`src/rtl/sm2201_isa_pkg.sv`:
```
// Shared definitions for the sm2201 ISA front end: bus widths, default window
// base, the data returned on a read timeout and the cycle decoder state encoding.
package sm2201_isa_pkg;

  localparam int ISA_ADDR_W = 10;
  localparam logic [ISA_ADDR_W-1:0] DEFAULT_BASE_ADDR = 10'h100;
  localparam logic [7:0] TIMEOUT_READ_DATA = 8'hFF;

  typedef enum logic [2:0] {
    ST_IDLE     = 3'd0,
    ST_RD_WAIT  = 3'd1,
    ST_RD_DRIVE = 3'd2,
    ST_WR_WAIT  = 3'd3,
    ST_RELEASE  = 3'd4
  } isa_state_t;

endpackage

```
`src/rtl/isa_strobe_sync.sv`:
```
// Multi-flop synchroniser for an active-low asynchronous ISA strobe.
// Resets to 1 so that a strobe is never seen as active straight out of reset.
module isa_strobe_sync #(
  parameter int SYNC_STAGES = 2
) (
  input  logic clk,
  input  logic reset_n,
  input  logic async_in,
  output logic sync_out
);

  logic [SYNC_STAGES-1:0] stage_reg;
  logic [SYNC_STAGES-1:0] stage_next;

  assign stage_next[0] = async_in;

  genvar gi;
  generate
    for (gi = 1; gi < SYNC_STAGES; gi++) begin : g_stage
      assign stage_next[gi] = stage_reg[gi-1];
    end
  endgenerate

  always_ff @(posedge clk) begin
    if (!reset_n) begin
      stage_reg <= '1;
    end else begin
      stage_reg <= stage_next;
    end
  end

  assign sync_out = stage_reg[SYNC_STAGES-1];

endmodule

```
`src/rtl/isa_bus_cycle_decoder.sv`:
```
// ISA I/O cycle front end: latches and decodes the slot address, synchronises
// IOR/IOW and turns each addressed strobe into one backend register request.
module isa_bus_cycle_decoder
  import sm2201_isa_pkg::*;
#(
  parameter logic [ISA_ADDR_W-1:0] BASE_ADDR    = DEFAULT_BASE_ADDR,
  parameter int                    ADDR_BITS    = 3,
  parameter int                    SYNC_STAGES  = 2,
  parameter int                    WAIT_TIMEOUT = 16
) (
  input  logic                  isa_clk,
  input  logic                  isa_reset,
  input  logic                  isa_ior,
  input  logic                  isa_iow,
  input  logic                  isa_ale,
  input  logic                  isa_aen,
  input  logic [ISA_ADDR_W-1:0] isa_addr,
  input  logic [7:0]            isa_data_in,
  output logic [7:0]            isa_data_out,
  output logic                  isa_data_oe,
  output logic                  isa_chrdy,
  output logic [ADDR_BITS-1:0]  reg_addr,
  output logic                  reg_rd,
  output logic                  reg_wr,
  output logic [7:0]            reg_wdata,
  input  logic [7:0]            reg_rdata,
  input  logic                  reg_ack,
  output logic                  err_timeout,
  output logic                  err_protocol
);

  localparam int CNT_W = $clog2(WAIT_TIMEOUT + 1);
  localparam logic [CNT_W-1:0] CNT_LAST = CNT_W'(WAIT_TIMEOUT - 1);

  logic ior_s;
  logic iow_s;

  isa_strobe_sync #(.SYNC_STAGES(SYNC_STAGES)) ior_sync (
    .clk      (isa_clk),
    .reset_n  (isa_reset),
    .async_in (isa_ior),
    .sync_out (ior_s)
  );

  isa_strobe_sync #(.SYNC_STAGES(SYNC_STAGES)) iow_sync (
    .clk      (isa_clk),
    .reset_n  (isa_reset),
    .async_in (isa_iow),
    .sync_out (iow_s)
  );

  isa_state_t             state_reg, state_next;
  logic [CNT_W-1:0]       cnt_reg, cnt_next;
  logic [ISA_ADDR_W-1:0]  addr_hold_reg;
  logic [ISA_ADDR_W-1:0]  addr_latched;
  logic [ISA_ADDR_W-1:0]  offset;
  logic                   hit;
  logic [7:0]             data_out_reg, data_out_next;
  logic                   oe_reg, oe_next;
  logic                   chrdy_reg, chrdy_next;
  logic [ADDR_BITS-1:0]   reg_addr_reg, reg_addr_next;
  logic                   rd_reg, rd_next;
  logic                   wr_reg, wr_next;
  logic [7:0]             wdata_reg, wdata_next;
  logic                   err_to_reg, err_to_next;
  logic                   err_pr_reg, err_pr_next;

  // Register-based transparent latch: follows the pins while ALE is high.
  assign addr_latched = isa_ale ? isa_addr : addr_hold_reg;
  assign offset       = addr_latched - BASE_ADDR;
  assign hit          = (addr_latched >= BASE_ADDR) && ((offset >> ADDR_BITS) == '0) && !isa_aen;

  always_comb begin
    state_next    = state_reg;
    cnt_next      = cnt_reg;
    data_out_next = data_out_reg;
    oe_next       = oe_reg;
    chrdy_next    = chrdy_reg;
    reg_addr_next = reg_addr_reg;
    rd_next       = 1'b0;
    wr_next       = 1'b0;
    wdata_next    = wdata_reg;
    err_to_next   = 1'b0;
    err_pr_next   = 1'b0;

    case (state_reg)
      ST_IDLE: begin
        if (!ior_s && !iow_s) begin
          err_pr_next = 1'b1;
          state_next  = ST_RELEASE;
        end else if (!ior_s || !iow_s) begin
          // Unaddressed cycles leave every output untouched.
          if (hit) begin
            reg_addr_next = offset[ADDR_BITS-1:0];
            chrdy_next    = 1'b0;
            cnt_next      = '0;
            if (!ior_s) begin
              rd_next    = 1'b1;
              state_next = ST_RD_WAIT;
            end else begin
              wr_next    = 1'b1;
              wdata_next = isa_data_in;
              state_next = ST_WR_WAIT;
            end
          end else begin
            state_next = ST_RELEASE;
          end
        end
      end

      ST_RD_WAIT: begin
        cnt_next = cnt_reg + CNT_W'(1);
        // An ack arriving alongside the request strobe is not a real completion.
        if (reg_ack && !rd_reg) begin
          data_out_next = reg_rdata;
          oe_next       = 1'b1;
          chrdy_next    = 1'b1;
          state_next    = ST_RD_DRIVE;
        end else if (cnt_reg == CNT_LAST) begin
          err_to_next   = 1'b1;
          data_out_next = TIMEOUT_READ_DATA;
          oe_next       = 1'b1;
          chrdy_next    = 1'b1;
          state_next    = ST_RD_DRIVE;
        end
      end

      ST_WR_WAIT: begin
        cnt_next = cnt_reg + CNT_W'(1);
        if (reg_ack && !wr_reg) begin
          chrdy_next = 1'b1;
          state_next = ST_RELEASE;
        end else if (cnt_reg == CNT_LAST) begin
          err_to_next = 1'b1;
          chrdy_next  = 1'b1;
          state_next  = ST_RELEASE;
        end
      end

      ST_RD_DRIVE: begin
        if (ior_s) begin
          oe_next    = 1'b0;
          state_next = ST_IDLE;
        end
      end

      ST_RELEASE: begin
        if (ior_s && iow_s) begin
          state_next = ST_IDLE;
        end
      end

      default: begin
        state_next = ST_IDLE;
      end
    endcase
  end

  always_ff @(posedge isa_clk) begin
    if (!isa_reset) begin
      state_reg     <= ST_IDLE;
      cnt_reg       <= '0;
      addr_hold_reg <= '0;
      data_out_reg  <= '0;
      oe_reg        <= 1'b0;
      chrdy_reg     <= 1'b1;
      reg_addr_reg  <= '0;
      rd_reg        <= 1'b0;
      wr_reg        <= 1'b0;
      wdata_reg     <= '0;
      err_to_reg    <= 1'b0;
      err_pr_reg    <= 1'b0;
    end else begin
      state_reg     <= state_next;
      cnt_reg       <= cnt_next;
      addr_hold_reg <= addr_latched;
      data_out_reg  <= data_out_next;
      oe_reg        <= oe_next;
      chrdy_reg     <= chrdy_next;
      reg_addr_reg  <= reg_addr_next;
      rd_reg        <= rd_next;
      wr_reg        <= wr_next;
      wdata_reg     <= wdata_next;
      err_to_reg    <= err_to_next;
      err_pr_reg    <= err_pr_next;
    end
  end

  assign isa_data_out = data_out_reg;
  assign isa_data_oe  = oe_reg;
  assign isa_chrdy    = chrdy_reg;
  assign reg_addr     = reg_addr_reg;
  assign reg_rd       = rd_reg;
  assign reg_wr       = wr_reg;
  assign reg_wdata    = wdata_reg;
  assign err_timeout  = err_to_reg;
  assign err_protocol = err_pr_reg;

endmodule
```
`config.mk`:
```
export PLATFORM = asap7
export DESIGN_NAME = isa_bus_cycle_decoder
export DESIGN_NICKNAME = d
export VERILOG_FILES = /design/src/rtl/sm2201_isa_pkg.sv /design/src/rtl/isa_strobe_sync.sv /design/src/rtl/isa_bus_cycle_decoder.sv
export SDC_FILE = /design/constraint.sdc
export NUM_CORES = 1
export LEC_CHECK = 0
export ABC_CLOCK_PERIOD_IN_PS = 1020
export BUFFER_PORTS_ARGS = -buffer_cell BUFx2_ASAP7_75t_R
export CELL_PAD_IN_SITES_DETAIL_PLACEMENT = 1
export CELL_PAD_IN_SITES_GLOBAL_PLACEMENT = 1
export CORE_UTILIZATION = 35
export CORNER = WC
export CTS_CLUSTER_SIZE = 24
export DETAILED_ROUTE_END_ITERATION = 8
export PLACE_DENSITY = 0.72
export SYNTH_ARGS = -nofsm -noshare
export SYNTH_HDL_FRONTEND = slang
export SYNTH_SLANG_ARGS = --single-unit
```
`constraint.sdc`:
```
# times in ps, capacitances in fF
create_clock -name isa_clk -period 1020 [get_ports isa_clk]
set_input_delay 255 -clock isa_clk [delete_from_list [all_inputs] [get_ports isa_clk]]
set_output_delay 255 -clock isa_clk [all_outputs]
set_load 2 [all_outputs]
```
==> results of run 1 <==
==> cells in the mapped netlist <==
library cell,number,area (um^2)
XNOR2x2,1,0.160
OA211x2,23,2.68
OR4x1,4,0.408
BUFx2,26,1.90
AO22x1,1,0.131
INVx1,41,1.79
NAND2x1,20,1.75
AO221x1,7,1.02
OR3x1,5,0.437
OAI21x1,1,0.117
OR5x1,9,1.05
AND5x1,4,0.467
AOI21x1,2,0.233
AND4x1,8,0.816
AO32x1,2,0.233
AO21x1,10,0.875
OA21x2,20,2.04
DFFHQNx1,47,13.7
BUFx6f,10,1.46
INVx2,1,0.0583
NOR2x1,2,0.175
OR2x2,8,0.700
AND2x2,8,0.700
AOI221x1,2,0.408
AND3x1,7,0.612
==> logic make-up after synthesis <==
kind of cell	count (synthesis)	synth area share [%]
DFF	47	40.4
AOI/OAI and AO/OA	68	22.8
buffers and inverters	78	15.3
xor gates and xnor gates	1	0.473
and+or+nand+nor	75	21.0
==> cell type report <==
class	count	area share, %
clock buffers	6	2.13
inverters	42	4.92
multi-input cells	144	39.9
flip-flops and latches	47	36.4
well taps	72	5.58
repair buffers	57	11.0
==> per-layer routing <==
layer / global-route usage [%] / wire, um / vias to the layer above
M7: 0 / 0 / -
M6: 0 / 0 / 0
M5: 2.14 / 35 / 0
M4: 2.21 / 37 / 43
M3: 11.8 / 306 / 88
M2: 12.5 / 263 / 1248
M1: - / - / 971
==> power groups by stage <==
stage	combinational, mW	sequential [mW]	clock, mW
floorplan	0.0110	0.0465	0
detailed placement	0.0118	0.0473	0
finish	0.0118	0.0455	0.0249
CTS	0.0119	0.0455	0.0251
global placement	0.0118	0.0473	0
global route	0.0125	0.0456	0.0264
==> critical path, stage by stage <==
cell	delay (ps)
BUFx2	31
INVx2	51
OR5x1	97
AO221x1	82
OR5x1	79
OA211x2	57
==> placed cells by master (no fill, tap or decap), types with 2 or more instances in the layout <==
| cell type | instances |
|---|---|
| OR3x1 | 5 |
| AO32x1 | 2 |
| OR4x1 | 4 |
| BUFx2 | 62 |
| AOI21x1 | 2 |
| AOI221x1 | 2 |
| AND5x1 | 4 |
| AND3x1 | 7 |
| AND4x1 | 8 |
| OA211x2 | 23 |
| AO21x1 | 10 |
| OR5x1 | 9 |
| NOR2x1 | 2 |
| OA21x2 | 20 |
| DFFHQNx1 | 47 |
| AND2x2 | 8 |
| INVx1 | 41 |
| NAND2x1 | 20 |
| AO221x1 | 7 |
| OR2x2 | 8 |
==> worst paths after layout <==
check | from | slack [ps] | endpoint
setup / recovery | isa_ale | 448 | reg_wdata[2]
hold / removal | ior_sync.stage_reg[0] | 67 | ior_sync.stage_reg[1]
setup reg to reg | state_reg[1] | 594 | state_reg[0]
hold reg to reg | ior_sync.stage_reg[0] | 67 | ior_sync.stage_reg[1]
==> per-stage QoR <==
step / power [mW] / instances / hold WS, ps
floorplan: 0.0576 / 269 / 67.4
CTS: 0.0824 / 368 / 66.8
global placement: 0.0591 / 362 / 67.7
global route: 0.0846 / 368 / 67.9
detailed placement: 0.0591 / 362 / 68.0
finish: 0.0822 / 368 / 66.8
==> results.md, run 1 <==
- TritonCTS built the clock tree.
- The horizontal extent of the die is 11.8 um.
- In this run the clock root is driven by a BUFx2.
- The worst-case setup slack after placement is 354 ps.
- The net switching power of the design is 0.0204 mW.
- The final wirelength is 641 um.
- The register bit total from synthesis is 47.
- The net count of the finished layout is 330.
- The detailed router finished its first iteration with 38 violations.
- After routing the design area is 37.6 um^2.
- The repair_antennas step left the layout with diodes totalling 0.
- The area growth from synthesis to layout is 10.9%.
- The tightest min-delay check is of the flop to flop type.
- The max-slew violation total from the final report was 0.
- The via count of the routed design is 2,350.
- The area of placed instances is 36.8 um^2.
- The static power due to leakage is 466 nW.
- The sequential cells in the finished layout cover a total of 13.7 um^2.
- Net switching is 24.8% of the power.
- The number of failing hold endpoints at the final stage came to 0.
- The via density per instance is 6.39.
- The register with the most flip-flops in the layout has 10 of them.
- Clock-pin slew was measured on the worst setup and hold paths at 61 ps.
- The setup skew after layout is 10.5 ps.
- The clock tree synthesis step divided the H-tree into 2 levels.
- The normalized max-slew margin is 29.9%.
- The maximum number of pins on one net before global-route repair is 48.
- The floorplan step defined a die boundary enclosing 140 um^2.
- The overall overflow remaining after global route is 0.
- At the end of routability-driven placement, the weighted congestion stood at 0.507.
- The area used by multi-input combinational logic is 15.0 um^2.
- The flow ran to the end, and the final reports show no timing, DRC or antenna violations.
- Along the worst hold path, the cell count comes to 1.
- The endpoint kind of the worst setup timing path is a flop.
- The max-capacitance violation count is 0.
- The count of antenna-violating nets left after detailed routing is 0.
- In this run the deepest clock path goes through 2 buffers.
- The highest ir drop seen on vdd is 0.000847 V.
- The post-route netlist has 41.9% of its cells at a drive strength greater than 1.
- After detailed routing, the average wire length per cell comes to 1.74 um.
- The mean area per synthesized cell is 0.126 um^2.
- Setup repair after global routing left no endpoint under its margin.
- The total of endpoints with negative setup slack in the final report is 0.
- The first TritonRoute pass finished after 3 iterations.
- The effective utilization at floorplan is 35.7%.
- The aggregate negative setup slack is 0 ps.
- The clock reaches the later pin of the worst-skew pair after 84 ps.
- The clock sink total is 47.
- The total number of placement rows is 36.
- The number of nets handed over by synthesis was 302.
- Port buffering added 57 buffers.
- The sequential cell fraction of total power is 55.3%.
- In this run, post-CTS repair resized a total of 0 instances.
- The number of setup buffers added after CTS is 0.
- The die is 11.8 um tall.
- The filler cells instantiated in the layout total 616.
- The required time of the critical path is 1103 ps.
- Synthesis handed over a netlist of 269 instances.
- The core area is 95.0 um^2.
- The number of warnings reported in the yosys synthesis log is 1.
- Summed over all nets, the half-perimeter wirelength after detailed placement is 488 um.
- Cells fill 39.6% of the core in the end.
- In the global route stage, overall resource usage came out at 5.86%.
- The number of unique standard cell types used by synthesis is 25.
- The ratio of final minimum period to clock period is 56.1%.
- The kind of launch point of the worst setup path is a primary input.
- The post-layout minimum cycle time is 572 ps.
- The first global-routing pass estimated 1070 um of wire.
- The internal portion of the total power is 0.0614 mW.
- Combinational logic is responsible for 14.4% of the overall power.
- The CTS buffer count is 5.
- The kind of critical path is primary input to flop.
- In this run, post-CTS hold repair placed 0 buffers.
- The total standard cell area after synthesis is 33.9 um^2.
- After detailed routing, the number of remaining DRC violations is 0.
- Of all nets on the critical path, the largest fanout is 20.
- The share of the yosys chip area belonging to registers is 40.4%.
- The number of top-level pins is 58.
- The depth of the worst register-to-register path is 5.
- Static timing analysis puts the maximum clock frequency at 1.75 GHz.
- The number of global-route vias before repair is 2,419.
- The final setup slack of the worst path is 448 ps.
- The clock network fraction of design power is 30.3%.
- The transition time at the pin with the least slew margin is 224 ps.
- Data arrives at the worst endpoint at 655 ps.
- Dividing total power by cell area gives a power density of 2180 nW/um^2.
(Power assumes the default switching activity.)
==> run 2: changes to the inputs <==
ABC_CLOCK_PERIOD_IN_PS = 540   (was 1020)
clock period = 540 ps   (was 1020 ps; I/O delays follow)
==> run 2 against run 1 <==
Against the previous run: critical path depth down 1; utilization up 0.55 points; register-to-register slack worse by 480 ps; setup slack worse by 330 ps; hold slack got worse by 0.55 ps; design area up 1.4%; global-route usage hardly changed; final cell count grew 1.4%; sequential cell count did not move; clock skew is 1.3 ps lower; wire length rose by 2.3%; clock power up 110%; critical endpoint is now state_reg[0].
==> results.md, run 2 (synthesis gave the netlist of run 1 again) <==
- After clock tree synthesis, the setup repair step added 0 buffers.
- The combinational cell fraction of total power is 14.0%.
- The normalized max-slew margin is 52.7%.
- The first global-routing pass estimated 1080 um of wire.
- The final wirelength is 656 um.
- The first detailed-routing pass took 4 iterations.
- The run finished with clean final reports.
- Cells fill 40.2% of the core in the end.
- The required time of the critical path is 604 ps.
- Summed over all nets, the half-perimeter wirelength after detailed placement is 509 um.
- For this configuration, the core starts out at a cell density of 35.7%.
- The core area is 95.0 um^2.
- The routed layout has 2,401 vias.
- TritonCTS built the clock tree.
- The via density per instance is 6.44.
- The kind of critical path is flop to flop.
- The clock sink total is 47.
- After layout, the worst path uses 78.4% of the clock period.
- The final setup slack of the worst path is 117 ps.
- The fraction of final layout cells with drive strength greater than 1 is 42.9%.
- The number of diodes added for antenna fixing is 0.
- Before CTS, the worst setup slack after placement is 31.6 ps.
- In this run the deepest clock path goes through 2 buffers.
- In the layout the commonest cells are BUFx2, DFFHQNx1, INVx1.
- Setup repair after global routing left no endpoint under its margin.
- The number of design-rule violations left by the first detailed-router iteration is 54.
- The smallest clock period supported by the final layout is computed as 423 ps.
- The overall overflow remaining after global route is 0.
- After clock tree synthesis, the clock-pin slew on the worst setup and hold paths is 66 ps.
- The overall track demand over capacity in global routing is 5.88%.
- The M3 wire length is 318 um.
- Summed over all cells, the static leakage comes to 476 nW.
- Based on the critical path, the design can be clocked at up to 2.36 GHz.
- After floorplanning, the core was divided into 36 placement rows.
- In the final design database the tool counted 333 nets.
- The power density relative to cell area is 4230 nW/um^2.
- The net switching power of the design is 0.0395 mW.
- For the worst-skew pair, the clock arrives at the later sink with an insertion delay of 85 ps.
- The highest-delay cell along the critical path is DFFHQNx1.
- The endpoint kind of the worst setup timing path is a flop.
- STA classifies the critical path startpoint as a flop.
- After routing, the total negative slack on setup checks comes to 0 ps.
- The number of failing hold endpoints at the final stage is 0.
- The critical path goes through INVx1, AO21x1, AO221x1, AND5x1, OA21x2.
- The horizontal extent of the die is 11.8 um.
- The number of top-level pins is 58.
- The max-capacitance violation count is 0.
- The M2 wire length is 263 um.
- The most common cell after layout, fill and taps aside is BUFx2.
- The transition time at the pin with the least slew margin is 151 ps.
- Of the total power, registers draw 53.1%.
- For this run, design rule violations remaining after detail routing come to 0.
- Entering global routing, the biggest net connects 32 pins.
- The fraction of power spent switching nets is 24.5%.
- The height of the die is 11.8 um.
- CTS built an H-tree with a depth of 2.
- Between clock sinks in the finished design, the worst skew comes to 9.19 ps.
- In this run the worst path has a maximum fanout of 9.
- The mean routed wirelength per cell is 1.76 um.
- The area growth from synthesis to layout is 12.5%.
- The highest ir drop seen on vdd is 0.00109 V.
- In this run the tool buffered the top-level ports with 57 buffer cells.
- The overall power of the completed layout is 0.161 mW.
- The die footprint is 140 um^2.
- The number of global-route vias before repair came to 2,471.
- The cell at the root of the clock tree is BUFx2.
- The final weighted congestion of routability-driven global placement is 0.505.
- In the detailed route, the total length drawn on M4 is 37 um.
- Buffers inserted during clock tree synthesis total 5.
- The minimum hold slack is 66.2 ps.
- The number of hold buffers added after CTS was 0.
- On the worst path, the slowest cell contributes a delay of 129 ps.
- The max-slew violation total from the final report is 0.
- Internal power comes to 0.121 mW.
- Post-CTS repair changed the size of 0 cells.
- The min-delay analysis places its worst path in the category flop to flop.
- The share of total power dissipated in the clock network is 33.0%.
- The flip-flop count of the largest register after layout is 10.
- Setup violations remaining at the end of the flow were counted as 0.
- The count of antenna-violating nets left after detailed routing is 0.
- The data arrival time of the critical path is 487 ps.
-- run 2: stage by stage --
| step | cells | cell area, um^2 |
|---|---|---|
| after global routing | 373 | 38.2 |
| after floorplan | 269 | 33.9 |
| after detailed placement | 365 | 37.1 |
| after global placement | 365 | 37.1 |
| after CTS | 373 | 38.2 |
| final | 373 | 38.2 |
-- run 2: metal layers --
layer  up-vias  track usage (%)
M7           -                0
M6           0                0
M5           2             2.08
M4          43             2.01
M3         107             12.0
M2        1270             12.6
M1         979                -
-- run 2: final timing paths --
path	from	to	slack, ps	cells after the start
worst max-delay path	state_reg[1]	state_reg[0]	117	5
worst max register to register	state_reg[1]	state_reg[0]	117	5
worst min-delay path	iow_sync.stage_reg[0]	iow_sync.stage_reg[1]	66	1
worst min register to register	iow_sync.stage_reg[0]	iow_sync.stage_reg[1]	66	1
-- run 2: critical path: cells and delay by family (launching register included) --
kind	cells	cell delay, ps
DFF	1	129
and+or+nand+nor	1	71
buffers and inverters	1	53
AOI/OAI and AO/OA	3	148
-- run 2: power by group through the flow --
stage / Combinational [mW] / Sequential (mW) / Clock, mW
finish: 0.0225 / 0.0856 / 0.0532
global route: 0.0240 / 0.0859 / 0.0562
CTS: 0.0227 / 0.0857 / 0.0541
detailed placement: 0.0226 / 0.0890 / 0
global placement: 0.0225 / 0.0890 / 0
floorplan: 0.0206 / 0.0878 / 0
-- run 2: area by class of cell --
type	count	area, um^2
tap	72	2.10
sequential	47	13.7
multi-input combinational	144	15.0
fill	615	56.8
clock buffer	8	1.04
timing repair buffer	60	4.45
inverter	42	1.85
==> run 3: changes to the inputs <==
ABC_CLOCK_PERIOD_IN_PS = 440   (was 540)
clock period = 440 ps   (was 540 ps; I/O delays follow)
==> run 3 against run 2 <==
Against the previous run: wire length unchanged; clock power down 21%; utilization up 0.45 points; maximum frequency up 1.8%; sequential power up 23%; critical endpoint unchanged; largest cell class unchanged.
==> results.md, run 3 (synthesis gave the netlist of run 1 again) <==
- The run finished with clean final reports.
- The final wirelength is 656 um.
- On the final layout, the worst hold slack is 50.7 ps.
- The area growth from synthesis to layout is 13.7%.
- The number of inserted filler cells in the final layout is 612.
- Summing all multi-input logic gate instances after layout gives 15.0 um^2.
- The final layout contains 345 nets.
- Clock skew on the completed layout was measured at 7.92 ps.
- The die footprint is 140 um^2.
- In this run the post-CTS setup repair buffer count came out at 0.
- The cell at the root of the clock tree is BUFx2.
- In this run the critical register-to-register path is captured at state_reg[0].
- Per report_power, the clock group accounts for 23.8% of the total.
- Input and output buffers added on the ports amount to 57.
- The aggregate negative setup slack is 0 ps.
- The count of placed standard cells including taps is 377.
- Walking the worst path, the cells encountered are OR4x1, INVx1, AO221x1, AND5x1, OA21x2.
- The worst setup path startpoint is cnt_reg[1].
- The first detailed-routing pass took 3 iterations.
- Registers are responsible for 59.8% of the overall power.
- The effective utilization at floorplan is 35.7%.
- The die is 11.8 um tall.
- The count of instances resized after the clock tree is built is 0.
- At the pin with the least slew margin, the transition time is 117 ps.
- The flip-flop count of the largest register after layout is 10.
- The finished layout holds 384 standard cells, fillers aside.
- Setup repair after global routing left no endpoint under its margin.
- The overall track demand over capacity in global routing is 5.86%.
- The clock latency of the later-clocked register in the worst-skew pair is 83 ps.
- The die is 11.8 um wide.
- Power spread over the standard cell area amounts to 4550 nW/um^2.
- Cells fill 40.6% of the core in the end.
- The combined flip-flop and latch cell area is 13.7 um^2.
- The H-tree depth is 2.
- The routed design could run at a clock period as short as 416 ps.
- IR analysis of the VDD net gives a maximum drop of 0.00125 V.
- The worst setup path is launched from a flop.
- In this run, the number of DRC markers left after iteration 0 of detailed routing was 79.
- The overall power of the completed layout is 0.175 mW.
- The number of global-route vias before repair came to 2,493.
- The number of failing hold endpoints at the final stage is 0.
- The worst setup path is of the flop to flop kind.
- The ratio of final minimum period to clock period is 94.5%.
- Clock-pin slew was measured on the worst setup and hold paths at 62 ps.
- In the routed design, unresolved DRC markers number 0.
- STA classifies the critical path endpoint as a flop.
- The overall overflow remaining after global route is 0.
- The maximum number of pins on one net before global-route repair is 31.
- The data arrival time of the critical path is 479 ps.
- In the layout the commonest cells are BUFx2, DFFHQNx1, INVx1.
- The required time of the critical path is 503 ps.
- In this run the static leakage power is 483 nW.
- 58 I/O pins were placed.
- The fraction of final layout cells with drive strength greater than 1 is 44.9%.
- The worst hold-check path type is primary input to flop.
- Of all nets on the critical path, the largest fanout is 6.
- After detailed routing, the average wire length per cell comes to 1.71 um.
- The congestion estimate from routability-driven global placement came to 0.500.
- The total of endpoints with negative setup slack in the final report is 0.
- The max-capacitance violation count is 0.
- The cell-internal power is 0.128 mW.
- Buffers inserted during clock tree synthesis total 5.
- Dividing the detail-routed via count by the number of cells gives 6.21.
- The routed layout has 2,384 vias.
- The critical path ends at state_reg[0].
- TritonCTS built the clock tree.
- The most common cell after layout, fill and taps aside is BUFx2.
- The startpoint of the worst register-to-register path is cnt_reg[1].
- Based on the critical path, the design can be clocked at up to 2.41 GHz.
- The final HPWL from detailed placement is 519 um.
- The fraction of power spent switching nets is 26.8%.
- Once detail routing completed, the nets flagged for antenna violations numbered 0.
- The maximum buffer depth of the clock tree is 2.
- The normalized max-slew margin is 63.6%.
- The net switching power of the design is 0.0471 mW.
- The repair_antennas step left the layout with diodes totalling 0.
- Across all register-to-register paths, the minimum setup slack is 24 ps.
- The wire length of the first global-routing pass is 1070 um.
- The max-slew violation total from the final report is 0.
- On the critical path, the stage with the largest delay is an instance of DFFHQNx1.
- Measured in cells, the most critical reg-to-reg path has a length of 5.
- The core area is 95.0 um^2.
- The hold-fix buffer count after cts is 0.
- The initialized floorplan defines 36 standard-cell rows.
- The clock net in this run drives a total of 47 sinks.
- The critical path's largest stage delay is 109 ps.
- Of the total power, combinational logic draws 16.3%.
==> run 3: cell count changes in the layout (fill, tap and decap cells not counted) <==
cell and change:
BUFx4f -2, INVx3 +1, BUFx5 +1, BUFx24 -1
BUFx2 +12, INVx2 -1, INVx4 +1
==> run 3: final cells by class <==
class / instances / share of cell area (%)
clock buffers: 6 / 1.13
clock inverters: 1 / 0.189
inverters: 42 / 4.88
multi-input cells: 144 / 38.9
flip-flops and latches: 47 / 35.5
well taps: 72 / 5.44
repair buffers: 72 / 13.9
==> run 3: layer usage <==
metal	up-vias	wire length, um	GRT usage (%)
M5	0	37	2.35
M3	86	311	11.8
M7	-	0	0
M6	0	0	0
M2	1254	269	12.4
M1	1002	-	-
M4	42	37	2.15
==> run 3: worst max-delay path, delay by kind of cell (launching register included) <==
| family | cells | cell delay, ps |
|---|---|---|
| simple gates | 2 | 149 |
| flops | 1 | 109 |
| compound gates | 2 | 108 |
| buf+inv | 1 | 28 |
==> run 3: worst min path at each step <==
| stage | from | to | slack, ps | cells after the start |
|---|---|---|---|---|
| global placement | iow_sync.stage_reg[0] | iow_sync.stage_reg[1] | 68 | 1 |
| floorplan | ior_sync.stage_reg[0] | ior_sync.stage_reg[1] | 67 | 1 |
| finish | isa_ior | ior_sync.stage_reg[0] | 51 | 2 |
| CTS | isa_ior | ior_sync.stage_reg[0] | 48 | 2 |
| global route | isa_iow | iow_sync.stage_reg[0] | 41 | 2 |
| detailed placement | ior_sync.stage_reg[0] | ior_sync.stage_reg[1] | 69 | 1 |
==> run 3: stage by stage <==
| step | worst slack, ps | cell area [um^2] |
|---|---|---|
| 2_1_floorplan | -2.63 | 34.0 |
| 3_3_place_gp | -20.0 | 38.1 |
| 3_5_place_dp | -25.7 | 38.1 |
| 4_1_cts | 22.0 | 38.6 |
| 5_1_grt | 8.36 | 38.6 |
| 6_report | 24.3 | 38.6 |
==> run 3: power groups by stage <==
stage / logic (mW) / registers, mW / clock network, mW
after floorplan: 0.0252 / 0.108 / 0
after CTS: 0.0289 / 0.105 / 0.0433
after detailed placement: 0.0289 / 0.109 / 0
after global routing: 0.0302 / 0.105 / 0.0462
final: 0.0287 / 0.105 / 0.0418
after global placement: 0.0285 / 0.109 / 0
